<file path="config.mk">
export PLATFORM = asap7
export DESIGN_NAME = alu_seq
export DESIGN_NICKNAME = d
export VERILOG_FILES = /design/src/rtl/alu_pkg.sv /design/src/rtl/alu_div_core.sv /design/src/rtl/alu_seq.sv
export SDC_FILE = /design/constraint.sdc
export NUM_CORES = 1
export LEC_CHECK = 0
export BUFFER_PORTS_ARGS = -buffer_cell BUFx2_ASAP7_75t_R
export CAP_MARGIN = 30
export CORE_AREA = 0.5 0.5 18.6 18.8
export CORNER = BC
export DETAILED_ROUTE_END_ITERATION = 8
export DIE_AREA = 0 0 19.1 19.3
export PLACE_DENSITY = 0.85
export SYNTH_ARGS = -nofsm -noshare
export SYNTH_HDL_FRONTEND = slang
export SYNTH_SLANG_ARGS = --single-unit
</file>
<file path="constraint.sdc">
# times in ps, capacitances in fF
create_clock -name clk -period 699 [get_ports clk]
set_input_delay 34.95 -clock clk [delete_from_list [all_inputs] [get_ports clk]]
set_output_delay 34.95 -clock clk [all_outputs]
set_load 10 [all_outputs]
</file>
<file path="src/rtl/alu_pkg.sv">
// Shared definitions for the sequential ALU: operation encodings, FSM states
// and status flag bit positions.
package alu_pkg;

    typedef enum logic [1:0] {
        OP_ADD = 2'b00,
        OP_SUB = 2'b01,
        OP_MUL = 2'b10,
        OP_DIV = 2'b11
    } op_t;

    typedef enum logic [2:0] {
        S_IDLE    = 3'd0,
        S_MUL     = 3'd1,
        S_DIV     = 3'd2,
        S_DIV_FIX = 3'd3,
        S_DONE    = 3'd4
    } state_t;

    localparam int FLAG_N = 3;
    localparam int FLAG_Z = 2;
    localparam int FLAG_V = 1;
    localparam int FLAG_C = 0;

endpackage

</file>
<file path="src/rtl/alu_div_core.sv">
// Non-restoring divider on operand magnitudes, one quotient bit per step;
// quot/rem present the restored, sign-corrected result of the current state.
module alu_div_core #(
    parameter int W = 16
) (
    input  logic         clk,
    input  logic         reset,
    input  logic         load,
    input  logic         step,
    input  logic [W-1:0] dividend,
    input  logic [W-1:0] divisor,
    output logic [W-1:0] quot,
    output logic [W-1:0] rem
);

    // Two guard bits: the shifted partial remainder spans (-2|d|, 2|d|) and |d| can reach 2^(W-1).
    localparam int RW = W + 2;

    logic [RW-1:0] part;
    logic [RW-1:0] part_next;
    logic [RW-1:0] shifted;
    logic [RW-1:0] d_ext;
    logic [W-1:0]  q_reg;
    logic [W-1:0]  d_mag;
    logic [W-1:0]  rem_mag;
    logic          neg_q;
    logic          neg_r;

    function automatic logic [W-1:0] mag(input logic [W-1:0] v);
        return v[W-1] ? -v : v;
    endfunction

    always_comb begin
        shifted   = {part[RW-2:0], q_reg[W-1]};
        d_ext     = {2'b00, d_mag};
        part_next = part[RW-1] ? shifted + d_ext : shifted - d_ext;
    end

    always_ff @(posedge clk) begin
        if (reset) begin
            part  <= '0;
            q_reg <= '0;
            d_mag <= '0;
            neg_q <= 1'b0;
            neg_r <= 1'b0;
        end else if (load) begin
            part  <= '0;
            q_reg <= mag(dividend);
            d_mag <= mag(divisor);
            neg_q <= dividend[W-1] ^ divisor[W-1];
            neg_r <= dividend[W-1];
        end else if (step) begin
            part  <= part_next;
            q_reg <= {q_reg[W-2:0], ~part_next[RW-1]};
        end
    end

    // The true remainder fits in W bits, so restoring in the low W bits is exact.
    always_comb begin
        rem_mag = part[RW-1] ? part[W-1:0] + d_mag : part[W-1:0];
        quot    = neg_q ? -q_reg : q_reg;
        rem     = neg_r ? -rem_mag : rem_mag;
    end

endmodule

</file>
<file path="src/rtl/alu_seq.sv">
// Fully registered sequential ALU: add/sub in one cycle, radix-2 Booth multiply,
// non-restoring divide. Status flags are built only when ALU_FLAGS_EN is defined.
module alu_seq
    import alu_pkg::*;
#(
    parameter int W = 16
) (
    input  logic           clk,
    input  logic           reset,
    input  logic           start,
    input  logic [1:0]     op_select,
    input  logic [W-1:0]   op_a,
    input  logic [W-1:0]   op_b,
    output logic [2*W-1:0] res,
    output logic           busy,
    output logic           done,
    output logic           err
`ifdef ALU_FLAGS_EN
    ,
    output logic [3:0]     flags
`endif
);

    localparam int CNT_W = $clog2(W) + 1;
    localparam logic [W-1:0] MIN_VAL = {1'b1, {(W-1){1'b0}}};

    // Handshake: start is taken only while busy=0 (operands/op captured on that edge);
    // busy covers every following cycle through the single done pulse, and res/err
    // stay put until the next accepted start.
    state_t         state;
    state_t         state_next;
    logic [CNT_W-1:0] cnt;
    logic           accept;
    op_t            op_in;
    logic           div_zero;
    logic           div_ovf_q;

    logic [W:0]     add_sum;
    logic [W:0]     sub_diff;

    logic [W:0]     mul_a;
    logic [W:0]     mul_m;
    logic [W-1:0]   mul_q;
    logic           mul_q1;
    logic [W:0]     mul_sum;
    logic [2*W-1:0] mul_prod;

    logic [W-1:0]   div_quot;
    logic [W-1:0]   div_rem;

    logic           load_res;
    logic [2*W-1:0] res_next;
    logic           err_next;

    assign accept   = start && (state == S_IDLE);
    assign op_in    = op_t'(op_select);
    assign div_zero = (op_b == '0);
    assign add_sum  = {op_a[W-1], op_a} + {op_b[W-1], op_b};
    assign sub_diff = {op_a[W-1], op_a} - {op_b[W-1], op_b};

    always_ff @(posedge clk) begin
        if (reset) state <= S_IDLE;
        else       state <= state_next;
    end

    always_comb begin
        state_next = state;
        case (state)
            S_IDLE: begin
                if (accept) begin
                    case (op_in)
                        OP_MUL:  state_next = S_MUL;
                        OP_DIV:  state_next = div_zero ? S_DONE : S_DIV;
                        default: state_next = S_DONE;
                    endcase
                end
            end
            S_MUL:     if (cnt == '0) state_next = S_DONE;
            S_DIV:     if (cnt == '0) state_next = S_DIV_FIX;
            S_DIV_FIX: state_next = S_DONE;
            S_DONE:    state_next = S_IDLE;
            default:   state_next = S_IDLE;
        endcase
    end

    always_comb begin
        busy = (state != S_IDLE);
        done = (state == S_DONE);
    end

    always_ff @(posedge clk) begin
        if (reset) begin
            cnt       <= '0;
            div_ovf_q <= 1'b0;
        end else if (accept) begin
            cnt       <= CNT_W'(W - 1);
            div_ovf_q <= (op_a == MIN_VAL) && (op_b == '1);
        end else if ((state == S_MUL || state == S_DIV) && cnt != '0) begin
            cnt <= cnt - CNT_W'(1);
        end
    end

    // Booth step: W+1-bit accumulator so that subtracting the most negative multiplicand cannot overflow.
    always_comb begin
        case ({mul_q[0], mul_q1})
            2'b01:   mul_sum = mul_a + mul_m;
            2'b10:   mul_sum = mul_a - mul_m;
            default: mul_sum = mul_a;
        endcase
    end

    assign mul_prod = {mul_sum, mul_q[W-1:1]};

    always_ff @(posedge clk) begin
        if (reset) begin
            mul_a  <= '0;
            mul_m  <= '0;
            mul_q  <= '0;
            mul_q1 <= 1'b0;
        end else if (accept) begin
            mul_a  <= '0;
            mul_m  <= {op_b[W-1], op_b};
            mul_q  <= op_a;
            mul_q1 <= 1'b0;
        end else if (state == S_MUL) begin
            mul_a  <= {mul_sum[W], mul_sum[W:1]};
            mul_q  <= {mul_sum[0], mul_q[W-1:1]};
            mul_q1 <= mul_q[0];
        end
    end

    alu_div_core #(.W(W)) u_div (
        .clk      (clk),
        .reset    (reset),
        .load     (accept),
        .step     (state == S_DIV),
        .dividend (op_a),
        .divisor  (op_b),
        .quot     (div_quot),
        .rem      (div_rem)
    );

    always_comb begin
        load_res = 1'b0;
        res_next = res;
        err_next = err;
        case (state)
            S_IDLE: begin
                if (accept) begin
                    case (op_in)
                        OP_ADD: begin
                            load_res = 1'b1;
                            res_next = {{(W-1){add_sum[W]}}, add_sum};
                            err_next = 1'b0;
                        end
                        OP_SUB: begin
                            load_res = 1'b1;
                            res_next = {{(W-1){sub_diff[W]}}, sub_diff};
                            err_next = 1'b0;
                        end
                        OP_DIV: begin
                            if (div_zero) begin
                                load_res = 1'b1;
                                res_next = {{W{1'b1}}, op_a};
                                err_next = 1'b1;
                            end
                        end
                        default: ;
                    endcase
                end
            end
            S_MUL: begin
                if (cnt == '0) begin
                    load_res = 1'b1;
                    res_next = mul_prod;
                    err_next = 1'b0;
                end
            end
            S_DIV_FIX: begin
                load_res = 1'b1;
                res_next = {div_quot, div_rem};
                err_next = div_ovf_q;
            end
            default: ;
        endcase
    end

    always_ff @(posedge clk) begin
        if (reset) begin
            res <= '0;
            err <= 1'b0;
        end else if (load_res) begin
            res <= res_next;
            err <= err_next;
        end
    end

`ifdef ALU_FLAGS_EN
    logic [W:0] mul_hi;
    logic       mul_fits;
    logic       v_next;
    logic       c_next;

    assign mul_hi   = mul_prod[2*W-1:W-1];
    assign mul_fits = (&mul_hi) | ~(|mul_hi);

    always_comb begin
        v_next = 1'b0;
        c_next = 1'b0;
        case (state)
            S_IDLE: begin
                case (op_in)
                    OP_ADD: begin
                        v_next = add_sum[W] ^ add_sum[W-1];
                        c_next = op_a > ~op_b;
                    end
                    OP_SUB: begin
                        v_next = sub_diff[W] ^ sub_diff[W-1];
                        c_next = op_a < op_b;
                    end
                    OP_DIV:  v_next = 1'b1;
                    default: ;
                endcase
            end
            S_MUL:     v_next = ~mul_fits;
            S_DIV_FIX: v_next = div_ovf_q;
            default: ;
        endcase
    end

    always_ff @(posedge clk) begin
        if (reset) begin
            flags <= '0;
        end else if (load_res) begin
            flags[FLAG_N] <= res_next[2*W-1];
            flags[FLAG_Z] <= (res_next == '0);
            flags[FLAG_V] <= v_next;
            flags[FLAG_C] <= c_next;
        end
    end
`endif

endmodule

</file>
==> run metrics, run 1 <==
status=finished, final reports clean; worst-skew pair later-pin latency=66 ps; Post-Route Setup TNS=0 ps; critical path's slowest cell=DFFHQNx1; TritonCTS clock tree=built; core area=326.3 um^2; min cycle time layout=475.6 ps; final setup vio count=0; DIE HEIGHT=19.30 um; post_cts resized=0; crit path DAT=roughly 540 ps; ratio of cells with drive above 1 in the final layout=45.12%; global-route wire length before repair=7191 um; Worst VDD drop=between 3 and 4 mV; Net Sw Power=856.3 uW; number of flip-flops under the largest register name=32; total gr overflow=0; number of hold buffers added after cts=3; H-Tree Depth=4; Largest regs=res x32, u_div.part x18; pin count of the biggest net entering global routing=84; Crit Path Max Fanout=38; Worst slew margin=about half; simple-gate share of the synthesized area=23.64%; Finished Layout Cells=1856; row cnt=67; critical path required time=between 700 and 800 ps; internal power=1.287 mW; clock tree sinks=between 100 and 150; fin util=between 60% and 70%; placed cells=1821; n_diodes=0; die area=368.6 um^2; endpoints failing hold=0; switching share of power=39.95%; vias per cell=8.675; Critical path buffers and inverters=1; worst min-delay path category=in -> reg; critical path endpoint category=register; Post-Synthesis Cells=1750; Max clock buf depth=2; Ys Warns=1; f_max=2.103 GHz; post-synth net total=between 1500 and 2000; post-route ant nets=0; unrepaired setup endpoints after global routing=no; detailed-route wire length per cell=2.520 um; CTS buffer count=17; largest family of logic cells by synthesized area=compound AO/OA/AOI/OAI gates; Combinational Power Share=57.8%; Final Cycle Share=68.04%; Initial Utilization=64.02%; adder-cell share of the synthesized area=between 2 and 2.5%; Slew @ Worst Pin=roughly 170 ps; Max Slew Vio Count=0; GRT Util Overall=15.29%; multi-input combinational cell area=150.8 um^2; hold_ws=3.709 ps; Area growth, synth to finish=2.764%; IO Count=between 70 and 80; Post-Syn Area=208.9 um^2; WL final=4677 um; power share of the sequential group=~24%; Power Dens Cells=9986 nW/um^2; Clock Skew=~5.6 ps; 1st-pass router iterations=4; cell family with most CP delay=compound AO/OA/AOI/OAI gates; commonest non-fill, non-tap cell in the layout=XNOR2x2; design area=214.6 um^2; XOR/XNOR Fraction of Synth Area=about 16%; Most Frequent Cell on Critical Path=AOI211x1; Worst Slack Setup Final=223.4 ps; RePlAce Congestion=0.6271; Crit Path Category=reg -> reg; clock power share=18.0%; clock root buffer=BUFx4; DR vias=about 16000; compound-gate portion of the synthesized area=a little under a third; overall power=between 2 and 2.5 mW; Detailed Route Iter0 Violations=436; die width=19.10 um; vias in the first global route=14060; CP Launch Type=register; Synth Flop Type=DFFHQNx1; Top reg by flops=res; Nets=1753; Placed Area=207.9 um^2; most frequent cells in the layout=XNOR2x2, DFFHQNx1, AO21x1, AND2x2, INVx1; DP Wirelength=3529 um; Seq cells post-synth=142; sequential standard cell area=41.41 um^2; Fill cells=1698; port buffer count=71; sequential share of the synthesized area=19.82%; clock slew seen by the registers of the worst setup and hold paths=around 16 ps; cell breakdown of the critical path=AND3x1 > AND2x2 > BUFx3 > AOI21x1 > OR4x1 > AOI211x1 > AOI211x1 > AO221x1 > OA211x2; pre-CTS setup slack=200.2 ps; setup bufs post-CTS=0; maxcap violations=0; Static Leak=152.6 nW; library cells used by synthesis=between 40 and 50; Mapped Avg Cell Area=0.1194 um^2; number of remaining DRC errors=0; CP peak stage delay=91 ps; fraction of registers with async set/reset=0%
-- cell families after synthesis --
family,count (synthesis)
compound gates,554
xor+xnor,205
fa+ha+maj,34
buf+inv,272
flops,142
simple gates,543
-- worst register-to-register path, delay by kind of cell (launching register included) --
kind / cells / stage delay [ps]
AOI/OAI and AO/OA: 5 / 172
and+or+nand+nor: 3 / 155
buffers and inverters: 1 / 57
DFF: 1 / 91
-- routing by layer --
| layer | GRT usage [%] | wire [um] |
|---|---|---|
| M7 | 0 | 0 |
| M2 | 35.71 | 1575 |
| M6 | 0 | 2 |
| M4 | 3.567 | 661 |
| M3 | 32.07 | 2357 |
| M5 | 2.473 | 80 |
-- power by group through the flow --
stage / Sequential (mW) / Combinational [mW] / Clock (mW)
4_1_cts: 0.517 / 1.23 / 0.386
3_5_place_dp: 0.527 / 1.23 / 0
2_1_floorplan: 0.473 / 1.17 / 0
5_1_grt: 0.523 / 1.28 / 0.395
6_report: 0.518 / 1.24 / 0.386
3_3_place_gp: 0.525 / 1.21 / 0
-- cell type report --
type	instances	area share, %
clock buffer	25	2.710
clock inverter	6	0.2853
inverter	130	2.649
multi-input combinational	1336	70.26
sequential	142	19.29
tap	134	1.820
timing repair buffer	83	2.982
-- final timing paths --
check | startpoint | end | cells after the start | slack, ps
hold / removal | reset | div_ovf_q | 2 | 4
hold reg to reg | div_ovf_q | div_ovf_q | 1 | 42
setup / recovery | state[1] | res[21] | 9 | 223
setup reg to reg | state[1] | res[21] | 9 | 223
-- synth_stat cells (5+ instances only) --
| cell type | n | area share [%] |
|---|---|---|
| AND2x2 | 131 | 5.5 |
| AND4x1 | 27 | 1.3 |
| MAJx2 | 28 | 1.8 |
| DFFHQNx1 | 142 | 20 |
| AOI211x1 | 7 | 0.59 |
| OA21x2 | 107 | 5.2 |
| OR5x1 | 6 | 0.34 |
| AOI21x1 | 35 | 2.0 |
| AO32x1 | 23 | 1.3 |
| OA22x2 | 12 | 0.84 |
| AO22x1 | 17 | 1.1 |
| XOR2x2 | 54 | 4.1 |
| FAx1 | 6 | 0.59 |
| INVx1 | 130 | 2.7 |
| NOR2x1 | 54 | 2.3 |
| NAND2x1 | 113 | 4.7 |
| BUFx6f | 5 | 0.35 |
| AND3x1 | 55 | 2.3 |
| OR3x1 | 72 | 3.0 |
| OA31x2 | 7 | 0.73 |
| AND5x1 | 6 | 0.34 |
| AO221x1 | 38 | 2.7 |
| AO21x1 | 138 | 5.8 |
| BUFx2 | 128 | 4.5 |
| OA211x2 | 106 | 5.9 |
| NAND3x1 | 5 | 0.38 |
| NOR3x1 | 6 | 0.46 |
| OR2x2 | 47 | 2.0 |
| OR4x1 | 19 | 0.93 |
| OAI21x1 | 35 | 2.0 |
| BUFx3 | 5 | 0.21 |
| XNOR2x2 | 148 | 11 |
| AO31x2 | 9 | 1.0 |
No activity file was read; power rests on OpenSTA's default activity.
==> run 2, diff against run 1 <==
CORE_AREA = 0.5 0.5 18.9 19.1   (was 0.5 0.5 18.6 18.8)
DIE_AREA = 0 0 19.4 19.6   (was 0 0 19.1 19.3)
PLACE_DENSITY = 0.82   (was 0.85)
clock period = 500 ps   (was 699 ps; I/O delays follow)
==> run 2 against run 1 <==
Net effect:
- setup slack lost 130 ps
- power rose by 37%
- worst hold slack lost 0.76 ps
- die area is 3.1% higher
- via count is 0.32% higher
- sequential power up 38%
- critical path depth increased by 4
- critical endpoint is now u_div.q_reg[0]
- highest routed layer unchanged
==> run metrics, run 2 (synthesized netlist as in run 1, its figures left out) <==
status=finished, final reports clean; hold path cells=3; DR vias=16150; clock slew seen by the registers of the worst setup and hold paths=14 ps; Crit Path Max Fanout=22; 1st-pass router iterations=4; CP peak stage delay=just over 60 ps; GRT Util Overall=14.81%; number of flip-flops under the largest register name=32; Worst slew margin=about 46%; WL M4=approximately 660 um; Area growth, synth to finish=4.286%; Post-Route Setup TNS=0 ps; final setup vio count=0; Crit Path Category=reg -> reg; Placed Area=208.4 um^2; critical path required time=555 ps; TritonCTS clock tree=built; cell family with most CP delay=compound AO/OA/AOI/OAI gates; Detailed Route Iter0 Violations=483; port buffer count=71; row cnt=68; IO Count=72; core area=about 340 um^2; H-Tree Depth=4; post-route ant nets=0; global-route wire length before repair=a little over 7000 um; commonest non-fill, non-tap cell in the layout=XNOR2x2; M3 WL post-DR=2355 um; f_max=around 2.5 GHz; WL final=between 4000 and 5000 um; Static Leak=153.2 nW; cell breakdown of the critical path=INVx1 > BUFx3 > AO31x2 > OA21x2 > OA21x2 > XNOR2x2 > OR2x2 > MAJx2 > MAJx2 > MAJx2 > NAND2x1 > AND3x1 > OA31x2; DRT M2 WL=1605 um; Worst Slack Setup Final=96.63 ps; setup bufs post-CTS=0; number of remaining DRC errors=0; critical path's slowest cell=DFFHQNx1; path depth of the worst reg2reg path=13; vias per cell=~8.6; Nets=1782; unrepaired setup endpoints after global routing=no; design area=roughly 220 um^2; Slew @ Worst Pin=173.2 ps; vias in the first global route=roughly 14000; Top reg by flops=res; Max clock buf depth=2; detailed-route wire length per cell=approximately 2.5 um; die area=380.2 um^2; Critical path buffers and inverters=2; critical path endpoint category=register; pin count of the biggest net entering global routing=84; RePlAce Congestion=~0.6; Final Cycle Share=80.67%; DP Wirelength=3540 um; crit path DAT=458 ps; Power Dens Cells=~14000 nW/um^2; most frequent cells in the layout=XNOR2x2, DFFHQNx1, AO21x1, AND2x2, INVx1; pre-CTS setup slack=51.00 ps; die width=19.40 um; ratio of cells with drive above 1 in the final layout=a little under half; maxcap violations=0; Clock Skew=around 5.7 ps; CP Launch Type=register; DIE HEIGHT=roughly 20 um; Worst VDD drop=roughly 4.3 mV; CTS buffer count=17; min cycle time layout=403.4 ps; endpoints failing hold=0; worst min-delay path category=in -> reg; Largest regs=res x32, u_div.part x18; worst-skew pair later-pin latency=66 ps; Max Slew Vio Count=0; Initial Utilization=61.96%; clock tree sinks=142; total gr overflow=0; clock root buffer=BUFx4; Worst path depth=13; n_diodes=0; Most Frequent Cell on Critical Path=MAJx2
run 2: final timing paths:
path | from | end | slack (ps)
worst max-delay path | u_div.part[17] | u_div.q_reg[0] | 97
worst min register to register | div_ovf_q | div_ovf_q | 41
worst max register to register | u_div.part[17] | u_div.q_reg[0] | 97
worst min-delay path | start | u_div.part[16] | 3
run 2: area by class of cell:
type / count / area, um^2
Clock inverter: 14 / 3.558
Multi-Input combinational cell: 1336 / 150.8
Sequential cell: 142 / 41.41
Clock buffer: 18 / 3.805
Inverter: 130 / 5.686
Fill cell: 1684 / 119.3
Timing Repair Buffer: 112 / 8.588
Tap cell: 136 / 3.966
run 2: metrics by stage:
stage | power [mW] | util (%) | hold slack, ps | instances
after floorplan | 2.298 | - | 28.60 | 1750
after global placement | 2.432 | 61.75 | 40.45 | 1827
after detailed placement | 2.451 | 61.83 | 40.55 | 1828
after CTS | 2.932 | 64.60 | 0.2944 | 1887
after global routing | 3.020 | 64.62 | 0.1483 | 1888
final | 2.944 | 64.62 | 2.945 | 1888
run 2: worst register-to-register path: cells and delay by family (launching register included):
family                     cells  stage delay [ps]
and+or+nand+nor                3               60
AOI/OAI and AO/OA              4              114
DFF                            1               60
buffers and inverters          2               65
adders and majority gates      3               66
xor gates and xnor gates       1               29
run 2: per-layer routing:
| layer | vias to the layer above | part of all wire, % | track usage, % |
|---|---|---|---|
| M2 | 8757 | 34 | 33.47 |
| M3 | 1166 | 50 | 30.72 |
| M7 | - | 0 | 0 |
| M1 | 6116 | - | - |
| M5 | 2 | 2.4 | 3.028 |
| M4 | 111 | 14 | 4.516 |
| M6 | 0 | 0.063 | 0 |
run 2: timing repair:
item | 4_1_cts | 5_1_grt
hold buffers | 27 | 1
endpoints found under the hold margin | 36 | 1
gates resized for setup | 0 | 0
run 2: where the power goes:
part	switching, mW	total (mW)	leakage, nW	internal [mW]
Sequential	0.131	0.717	23.1	0.586
Combinational	0.864	1.74	125	0.877
Clock	0.241	0.487	5.26	0.246
Total	1.24	2.94	153	1.71
